==> config.mk <==
export PLATFORM = asap7
export DESIGN_NAME = program_counter_unit
export DESIGN_NICKNAME = d
export VERILOG_FILES = /design/src/rtl/pc_pkg.sv /design/src/rtl/pc_plus_4.sv /design/src/rtl/program_counter_unit.sv
export SDC_FILE = /design/constraint.sdc
export NUM_CORES = 1
export LEC_CHECK = 0
export ABC_AREA = 0
export BUFFER_PORTS_ARGS = -buffer_cell BUFx2_ASAP7_75t_R
export CAP_MARGIN = 40
export CORE_ASPECT_RATIO = 2
export CORE_UTILIZATION = 53
export CORNER = TC
export DETAILED_ROUTE_END_ITERATION = 16
export PLACE_DENSITY = 0.9
export SETUP_SLACK_MARGIN = 2.0
export SLEW_MARGIN = 20
export SYNTH_ARGS = -nofsm -noshare
export SYNTH_HDL_FRONTEND = slang
export SYNTH_HIERARCHICAL = 1
export SYNTH_MINIMUM_KEEP_SIZE = 0
export SYNTH_SLANG_ARGS = --single-unit
==> constraint.sdc <==
# times in ps, capacitances in fF
create_clock -name clk -period 470 [get_ports clk]
set_input_delay 0 -clock clk [delete_from_list [all_inputs] [get_ports clk]]
set_output_delay 0 -clock clk [all_outputs]
set_load 2 [all_outputs]
==> src/rtl/pc_pkg.sv <==
// Shared definitions for the fetch-stage program counter: address width,
// reset vector, sequential increment and the redirect-target helpers.
package pc_pkg;

    localparam int unsigned XLEN = 64;

    typedef logic [XLEN-1:0] addr_t;

    localparam addr_t RESET_VECTOR = 64'h0000_0000_0000_0000;
    localparam addr_t INSN_BYTES   = 64'h0000_0000_0000_0004;

    // Clears the two low bits of a redirect target.
    localparam addr_t ALIGN_MASK   = {{(XLEN-2){1'b1}}, 2'b00};

    // Redirect targets are loaded word-aligned: low two bits forced to zero.
    function automatic addr_t align_target(input addr_t target);
        return target & ALIGN_MASK;
    endfunction

    // True when a redirect target is not word-aligned.
    function automatic logic is_misaligned(input addr_t target);
        return ((target & ~ALIGN_MASK) != {XLEN{1'b0}});
    endfunction

endpackage

==> src/rtl/pc_plus_4.sv <==
// Sequential-address adder: next_pc = pc + INSN_BYTES, modulo 2^XLEN.
// Purely combinational; the carry out of the top bit is dropped, so
// 0xFFFF_FFFF_FFFF_FFFC wraps to 0.
module pc_plus_4
    import pc_pkg::*;
(
    input  logic [XLEN-1:0] pc,
    output logic [XLEN-1:0] next_pc
);

    // Fixed-increment add; the result is truncated to XLEN bits.
    always_comb begin
        next_pc = pc + INSN_BYTES;
    end

endmodule

==> src/rtl/program_counter_unit.sv <==
// Fetch-stage program counter: holds the current instruction address,
// exposes pc+4, and on each enabled clock loads either the sequential
// address or a word-aligned redirect target. Reset is asynchronous and
// active-low and forces RESET_VECTOR immediately.
module program_counter_unit
    import pc_pkg::*;
(
    input  logic            clk,
    input  logic            rst,
    input  logic            pc_en,
    input  logic            pc_src,
    input  logic [XLEN-1:0] branch_target,
    output logic [XLEN-1:0] pc,
    output logic [XLEN-1:0] pc_plus_4,
    output logic            target_misalign
);

    addr_t pc_q;
    addr_t pc_d;
    addr_t seq_pc_s;
    logic  misalign_s;

    // The adder is shared: it drives both the pc_plus_4 output and the
    // sequential leg of the next-PC mux.
    pc_plus_4 u_pc_plus_4 (
        .pc      (pc_q),
        .next_pc (seq_pc_s)
    );

    // Next-PC selection: a stall holds even when a redirect is requested.
    always_comb begin
        pc_d = pc_q;
        if (pc_en) begin
            if (pc_src) begin
                pc_d = align_target(branch_target);
            end else begin
                pc_d = seq_pc_s;
            end
        end else begin
            pc_d = pc_q;
        end
    end

    // Misalignment flag is informational only and never gates the load.
    always_comb begin
        misalign_s = 1'b0;
        if (pc_src) begin
            misalign_s = is_misaligned(branch_target);
        end else begin
            misalign_s = 1'b0;
        end
    end

    // PC register; reset assertion discards any update in flight.
    always_ff @(posedge clk or negedge rst) begin
        if (!rst) begin
            pc_q <= RESET_VECTOR;
        end else begin
            pc_q <= pc_d;
        end
    end

    assign pc              = pc_q;
    assign pc_plus_4       = seq_pc_s;
    assign target_misalign = misalign_s;

endmodule

==> results.cfg, run 1 <==
[critical_path]
cp_slowest_stage_delay_ps = 68
crit_top_cell = AND3x1
crit_fanout = 8
slowest_stage = DFFASRHQNx1
ff2ff_path_depth = 9
cp_data_arrival_time_ps = 420
worstSetupStartpointType = flip-flop
crit_cells = 7
cp_num_buf_inv = 2
critPathKind = reg2out
required_ps = 470
cp_cell_sequence = INVx1 -> AND5x2 -> AND3x1 -> AND4x1 -> AND3x1 -> XOR2x2 -> BUFx2
setup.worst_path.end_class = output pin
cp_top_family = simple AND/OR/NAND/NOR gates

[clock_network]
cts_sinks = 64
cts.clk_slew.worst_paths_ps = 21
cts_buffers = 9
clockRootBuffer = BUFx4
htreeDepth = 3
cts_tree = built
cts.path.max_buffers = 2
cts_resized = 0
clkLatencyLatePin_ps = 62
cts_setup_buffers = 0

[routing]
final_antenna_net_count = 0
vias = 7494
drtPass1Iterations = 4
dr.first_iter.drc_count = 180
routed_wl_um = 2330
drc = 0
wl_per_cell_um = 2.10
via_per_inst = 6.78

[global_routing]
grt.total_usage_pct = 14.1
grt_pass1_vias = 7307
grt_max_degree = 56
grt_first_pass_wirelength_um = 3570
grt_overflow = 0

[synth]
synth_top_area_cell = DFFASRHQNx1
synth_cells = 604
ys_seq_area_share_pct = 31.8
synth.distinct_cells = 23
netlist_area_um2 = 76.3
netlist.area_leader.share_pct = 31.8
avgSynthCellArea_um2 = 0.126
ys.flop_type = DFFASRHQNx1
ys_ff_latch = 64
yosysWarnings = 33
async_flop_share_pct = 100
ys_top_cells_by_area = DFFASRHQNx1 32%, XOR2x2 10%, AOI21x1 9.5%
synth_commonest_cells = 128 x INVx1, 74 x NAND2x1, 64 x DFFASRHQNx1
yosysMostFrequentCell = INVx1

[placement]
placed_area_um2 = 94.7
place.port_buffers = 196
gp_congestion = 0.629
dpl.hpwl_um = 1710
dpl.cell_count = 963

[final_layout]
area.sequential_um2 = 24.3
area_delta_synth_final_pct = 38.7
design_area_um2 = 106
multi_input_area_um2 = 42.8
stdcell_count = 1105
largest_reg_flops = 64
nets = 1047
drive_gt1_share_pct = 49.3
fin_util_pct = 75.0
n_fill_cell = 645
n_antenna_cell = 0

[pwr]
seq_power_share_pct = 31.3
p_sw_w = 0.000220
power_frac_comb_pct = 47.8
worst_ir_drop_vdd_mv = 2.02
power.density_nw_per_um2 = 5340
p_leak_nw = 73.9
p_clk_share_pct = 20.9
p_sw_share_pct = 39.0
internal_power_w = 0.000344

[timing]
hold_viol_final = 0
fmax_mhz = 2380
slew_headroom_pct = 40.5
final.period_utilization_pct = 89.3
setup_tns_ps = 0
finClkSkew_ps = 3.82
fin_crit_ps = 420
setup_violations = 0
rsz0062_at_grt = no
max_slew.worst_pin.slew_ps = 191
final-max-slew-violation-count = 0

[floorplanning]
core_area_um2 = 141
die_h_um = 19.0
ioPinCount = 197
start_util_pct = 54.1
die-area_um2 = 199
rows = 62
die_w_um = 10.5

[flow_run]
cap_violations = 0

[worst_hold_path]
hold-path-cell-count = 6
min_path_type = in2reg

[run_status]
status = finished clean
==> final cells by class <==
class / instances / share of cell area (%)
clock buffers: 13 / 1.53
tie cells: 64 / 2.65
multi-input cells: 378 / 40.5
flip-flops and latches: 64 / 22.9
repair buffers: 333 / 23.6
inverters: 129 / 5.36
well taps: 124 / 3.42
==> worst paths after layout <==
check                                  start       endpoint  slack, ps
setup reg to reg                       pc[2]         pc[60]         67
setup / recovery                       pc[2]  pc_plus_4[56]         50
hold / removal             branch_target[32]         pc[32]         10
min in group asynchronous                rst         pc[61]         12
max in group asynchronous                rst         pc[38]        405
hold reg to reg                       pc[36]         pc[36]         57
==> metrics by stage <==
step | total power [W] | setup slack [ps] | hold slack [ps]
2_1_floorplan | 0.000348 | 66.7 | -21.2
6_report | 0.000565 | 50.3 | 10.2
3_5_place_dp | 0.000428 | 71.1 | 43.6
4_1_cts | 0.000560 | 54.6 | 8.61
3_3_place_gp | 0.000423 | 79.1 | 43.1
5_1_grt | 0.000579 | 41.5 | 8.75
==> layout by cell type, fill, tap and decap left out <==
cell         count
BUFx12f          3
AND5x2           2
AND5x1          16
OA21x2           1
AOI21x1         62
NAND2x1         74
DFFASRHQNx1     64
INVx1          128
BUFx2          324
XOR2x2          48
BUFx3            5
INVx3            1
BUFx6f           1
AND4x1          50
XNOR2x2         12
OA211x2         62
AND3x1          36
AND4x2           1
BUFx8            4
AO21x1           2
TIEHIx1         64
XOR2x1           1
BUFx4            9
AND2x2          11
==> power by group through the flow <==
stage	registers (W)	clock network [W]	logic [W]
detailed placement	0.000180	0	0.000248
floorplan	0.000179	0	0.000170
global placement	0.000180	0	0.000244
finish	0.000177	0.000118	0.000270
CTS	0.000177	0.000117	0.000266
global route	0.000178	0.000122	0.000280
==> cell families after synthesis <==
logic type                synth area share (%)
DFF                                       31.8
other                                   0.0574
and+or+nand+nor                           23.9
xor gates and xnor gates                  12.8
buffers and inverters                     12.0
AOI/OAI and AO/OA                         19.3
==> layer usage <==
layer	share of wire (%)	GRT usage [%]	routed length [um]	vias to the layer above
M5	9.3	8.47	216	0
M3	54	32.0	1260	686
M6	0	0	0	0
M7	0	0	0	-
M1	-	-	-	2715
M2	25	23.9	589	3899
M4	11	4.07	260	194
==> worst reg2reg max path, stage by stage, from the launching register on <==
cell and delay, ps:
DFFASRHQNx1 68, INVx1 36, AND5x2 51, AND3x1 54, AND4x1 56, AND4x1 38, XOR2x2 27, INVx1 8
OA211x2 31, AOI21x1 14
==> what timing repair did <==
action | CTS | global route
endpoints found under the hold margin | 107 | 0
hold buffers | 129 | 0
setup endpoints to repair | 0 | 0
Power figures use the tool's default switching activity.
==> inputs of run 2 (changes only) <==
--- a/config.mk
+++ b/config.mk
@@ -11,8 +11,11 @@
 export CORE_ASPECT_RATIO = 2
 export CORE_UTILIZATION = 53
 export CORNER = TC
+export CTS_CLUSTER_SIZE = 16
 export DETAILED_ROUTE_END_ITERATION = 16
 export PLACE_DENSITY = 0.9
+export RECOVER_POWER = 100
+export REMOVE_ABC_BUFFERS = 1
 export SETUP_SLACK_MARGIN = 2.0
 export SLEW_MARGIN = 20
 export SYNTH_ARGS = -nofsm -noshare
==> results.cfg, run 2 (synthesized netlist as in run 1, its figures left out) <==
[clock_network]
cts_sinks = 64
cts.clk_slew.worst_paths_ps = 21
cts_buffers = 9
cts_tree = built
clockRootBuffer = BUFx4
clkLatencyLatePin_ps = 62
htreeDepth = 3
cts_setup_buffers = 0
cts.path.max_buffers = 2

[routing]
drc = 0
drtPass1Iterations = 6
wl_per_cell_um = 2.06
dr.first_iter.drc_count = 201
vias = 7417
via_per_inst = 6.74
routed_wl_um = 2260
final_antenna_net_count = 0

[floorplanning]
die-area_um2 = 199
die_w_um = 10.5
rows = 62
die_h_um = 19.0
core_area_um2 = 141
ioPinCount = 197
start_util_pct = 54.1

[timing]
finClkSkew_ps = 4.11
max_slew.worst_pin.slew_ps = 256
fmax_mhz = 2270
final.period_utilization_pct = 93.8
setup_violations = 0
fin_crit_ps = 441
rsz0062_at_grt = no
setup_tns_ps = 0
setup_slack_ps = 29.1
slew_headroom_pct = 19.9
final-max-slew-violation-count = 0
hold_viol_final = 0

[pwr]
seq_power_share_pct = 31.5
power_frac_comb_pct = 47.7
worst_ir_drop_vdd_mv = 2.07
p_leak_nw = 72.3
p_sw_w = 0.000219
p_sw_share_pct = 38.9
power.density_nw_per_um2 = 5370
internal_power_w = 0.000343
p_clk_share_pct = 20.9

[critical_path]
slowest_stage = DFFASRHQNx1
worstSetupStartpointType = flip-flop
required_ps = 470
crit_top_cell = AND4x1
cp_top_family = simple AND/OR/NAND/NOR gates
setup.worst_path.end_class = output pin
crit_path_end = pc_plus_4[46]
crit_fanout = 8
critPathLaunch = pc[3]
cp_cell_sequence = INVx1 -> AND5x2 -> AND4x1 -> AND4x1 -> AND5x1 -> XOR2x1 -> BUFx2
r2r-start = pc[3]
cp_slowest_stage_delay_ps = 69
crit_cells = 7
ff2ff_path_depth = 9
cp_data_arrival_time_ps = 441
critPathKind = reg2out
rrSetupSlack_ps = 41
reg2reg_to = pc[46]
cp_num_buf_inv = 2

[final_layout]
area.sequential_um2 = 24.3
area_delta_synth_final_pct = 37.2
design_area_um2 = 105
drive_gt1_share_pct = 48.8
multi_input_area_um2 = 42.6
nets = 1042
n_antenna_cell = 0
layout_common_cells = 325 x BUFx2, 129 x INVx1, 74 x NAND2x1
mostFrequentLayoutCell = BUFx2
n_fill_cell = 640
largest_reg_flops = 64
fin_util_pct = 74.2

[global_routing]
grt.total_usage_pct = 13.7
grt_overflow = 0
grt_max_degree = 66
grt_first_pass_wirelength_um = 3480
grt_pass1_vias = 7039

[placement]
dpl.hpwl_um = 1670
place.port_buffers = 196
gp_congestion = 0.597
placed_area_um2 = 94.1
pre_cts_ws_ps = 48.1

[worst_hold_path]
min_path_type = in2reg

[run_status]
status = finished clean

[flow_run]
cap_violations = 0
-- run 2: layout make-up --
type,instances,share of cell area [%]
Multi-Input combinational cell,378,40.7
Tap cell,124,3.46
Clock buffer,13,1.55
Timing Repair Buffer,328,23.0
Tie cell,64,2.68
Inverter,129,5.39
Sequential cell,64,23.2
-- run 2: repair_timing --
item	4_1_cts	5_1_grt
resized for setup	0	0
endpoints found under the hold margin	96	0
endpoints found under the setup margin	0	0
hold buffers	126	0
-- run 2: worst min path at each step --
stage	from	end	cells past startpoint
6_report	branch_target[62]	pc[62]	5
5_1_grt	branch_target[62]	pc[62]	5
4_1_cts	branch_target[62]	pc[62]	5
3_5_place_dp	rst	pc[2]	1
3_3_place_gp	rst	pc[4]	1
2_1_floorplan	rst	pc[0]	0
-- run 2: stage by stage --
step | std cells | power, W | hold WS (ps)
final | 1100 | 0.000562 | 0.381
after global routing | 1100 | 0.000578 | 0.539
after CTS | 1100 | 0.000558 | 0.479
after detailed placement | 961 | 0.000427 | 30.5
after global placement | 961 | 0.000424 | 30.8
after floorplan | 635 | 0.000336 | -21.2
-- run 2: worst register-to-register path: cells and delay by family, from the launching register on --
family / cells / stage delay (ps)
compound gates: 2 / 46
simple gates: 4 / 224
flops: 1 / 69
xor+xnor: 1 / 26
buf+inv: 2 / 44
-- run 2: per-layer routing --
metal | global-route usage, % | wire length (um)
M2 | 23.8 | 589
M3 | 31.9 | 1240
M4 | 5.23 | 295
M5 | 5.17 | 135
M6 | 0 | 0
M7 | 0 | 0
-- run 2: power by group through the flow --
stage | sequential, W | combinational (W) | clock, W
2_1_floorplan | 0.000179 | 0.000157 | 0
3_3_place_gp | 0.000180 | 0.000244 | 0
3_5_place_dp | 0.000181 | 0.000246 | 0
4_1_cts | 0.000177 | 0.000264 | 0.000116
5_1_grt | 0.000178 | 0.000278 | 0.000121
6_report | 0.000177 | 0.000268 | 0.000117
==> inputs of run 3 (changes only) <==
--- a/config.mk
+++ b/config.mk
@@ -13,7 +13,7 @@
 export CORNER = TC
 export CTS_CLUSTER_SIZE = 16
 export DETAILED_ROUTE_END_ITERATION = 16
-export PLACE_DENSITY = 0.9
+export PLACE_DENSITY = 0.87
 export RECOVER_POWER = 100
 export REMOVE_ABC_BUFFERS = 1
 export SETUP_SLACK_MARGIN = 2.0
==> results.cfg, run 3 (synthesized netlist as in run 1, its figures left out) <==
[run_status]
status = finished, violations left
failed_checks = slew limit

[global_routing]
grt_util_m4_pct = 5.33
grt_overflow = 0
grt_pass1_vias = 7255
grt.m2_usage_pct = 24.9
m3_usage_pct = 33.0
grt_first_pass_wirelength_um = 3550
grt.total_usage_pct = 14.0
busiest_layer = M3
grt_max_degree = 66

[clock_network]
cts_sinks = 64
htreeDepth = 3
cts_hold_buf = 128
cts.clk_slew.worst_paths_ps = 24
clkLatencyLatePin_ps = 64
cts_tree = built
cts_buffers = 9
cts_resized = 0
cts_setup_buffers = 0
clockRootBuffer = BUFx4
cts.path.max_buffers = 2

[timing]
max_slew.worst_pin.slew_ps = 420
setup_violations = 0
fmax_mhz = 2300
finClkSkew_ps = 4.80
hold_viol_final = 0
fin_crit_ps = 434
rsz0062_at_grt = no
setup_tns_ps = 0
slew_headroom_pct = -31.4
final-max-slew-violation-count = 65
final.period_utilization_pct = 92.4

[worst_hold_path]
hold-path-cell-count = 6
min_path_type = in2reg

[pwr]
p_sw_share_pct = 40.8
p_clk_share_pct = 20.4
power_frac_comb_pct = 47.9
internal_power_w = 0.000331
p_sw_w = 0.000228
power.density_nw_per_um2 = 5340
worst_ir_drop_vdd_mv = 2.28
p_leak_nw = 72.2
seq_power_share_pct = 31.7

[floorplanning]
rows = 62
ioPinCount = 197
die_w_um = 10.5
core_area_um2 = 141
die_h_um = 19.0
die-area_um2 = 199
start_util_pct = 54.1

[final_layout]
area.sequential_um2 = 24.3
n_antenna_cell = 0
drive_gt1_share_pct = 49.1
nets = 1045
largest_reg_flops = 64
area_delta_synth_final_pct = 37.2
mostFrequentLayoutCell = BUFx2
multi_input_area_um2 = 42.4
layout_common_cells = 330 x BUFx2, 128 x INVx1, 74 x NAND2x1
n_fill_cell = 689
stdcell_count = 1106

[critical_path]
cp_cell_sequence = INVx1 -> AND5x1 -> AND2x2 -> AND5x1 -> AND4x1 -> XOR2x2 -> BUFx2
cp_data_arrival_time_ps = 434
setup.worst_path.end_class = output pin
critPathLaunch = pc[2]
slowest_stage = DFFASRHQNx1
ff2ff_path_depth = 9
crit_path_end = pc_plus_4[49]
cp_slowest_stage_delay_ps = 69
worstSetupStartpointType = flip-flop
reg2reg_to = pc[57]
crit_fanout = 9
crit_cells = 7
critPathKind = reg2out
r2r-start = pc[2]
crit_top_cell = AND5x1
rrSetupSlack_ps = 47
cp_top_family = simple AND/OR/NAND/NOR gates
required_ps = 470
cp_num_buf_inv = 2

[routing]
drc = 0
wl_per_cell_um = 2.08
final_antenna_net_count = 0
routed_wl_um = 2300
vias = 7456
via_per_inst = 6.74
dr.first_iter.drc_count = 175
drtPass1Iterations = 4

[placement]
dpl.hpwl_um = 1670
dpl.cell_count = 962
place.port_buffers = 196
gp_congestion = 0.599

[flow_run]
cap_violations = 0
[run 3: cell count changes in the layout (fill, tap and decap cells not counted)]
| cell | before | now |
|---|---|---|
| INVx1 | 129 | 128 |
| BUFx3 | 1 | 2 |
| AND5x2 | 1 | 0 |
| INVx5 | 0 | 1 |
| INVx2 | 0 | 1 |
| AND5x1 | 17 | 18 |
| INVx4 | 0 | 2 |
| BUFx6f | 2 | 1 |
| INVx3 | 0 | 1 |
| BUFx8 | 4 | 1 |
| BUFx2 | 325 | 330 |
[run 3: worst min-delay path by stage]
| stage | start | endpoint |
|---|---|---|
| finish | branch_target[16] | pc[16] |
| global route | branch_target[14] | pc[14] |
| CTS | branch_target[22] | pc[22] |
| detailed placement | rst | pc[5] |
| global placement | rst | pc[5] |
| floorplan | rst | pc[0] |
[run 3: metrics by stage]
step / instance area, um^2 / total power, W / hold WS [ps] / worst slack [ps] / utilization [%]
after floorplan: 75.5 / 0.000336 / -21.2 / 62.1 / -
after global placement: 94.2 / 0.000424 / 36.0 / 78.2 / 66.8
after detailed placement: 94.2 / 0.000427 / 37.9 / 74.3 / 66.8
after CTS: 105 / 0.000554 / 5.95 / 55.3 / 74.5
after global routing: 105 / 0.000574 / 5.14 / 27.3 / 74.2
final: 105 / 0.000559 / 7.37 / 35.5 / 74.2
[run 3: power groups by stage]
stage | Sequential (W) | Clock (W) | Combinational, W
6_report | 0.000177 | 0.000114 | 0.000268
5_1_grt | 0.000178 | 0.000118 | 0.000278
4_1_cts | 0.000177 | 0.000113 | 0.000265
3_5_place_dp | 0.000181 | 0 | 0.000246
3_3_place_gp | 0.000180 | 0 | 0.000244
2_1_floorplan | 0.000179 | 0 | 0.000157
[run 3: tightest hold or removal path: cells and delay by family]
kind | cells | cell delay [ps]
AOI/OAI and AO/OA | 2 | 31
buffers and inverters | 3 | 49
and+or+nand+nor | 1 | 8
[run 3: cell type report]
type / count / area share (%)
Clock buffer: 12 / 1.19
Clock inverter: 4 / 0.335
Inverter: 129 / 5.41
Multi-Input combinational cell: 378 / 40.6
Sequential cell: 64 / 23.2
Tap cell: 124 / 3.46
Tie cell: 64 / 2.68
Timing Repair Buffer: 331 / 23.2
[run 3: per-layer routing]
| metal | part of all wire [%] | wire (um) |
|---|---|---|
| M2 | 27 | 617 |
| M3 | 57 | 1310 |
| M4 | 12 | 277 |
| M5 | 4.4 | 101 |
| M6 | 0 | 0 |
| M7 | 0 | 0 |
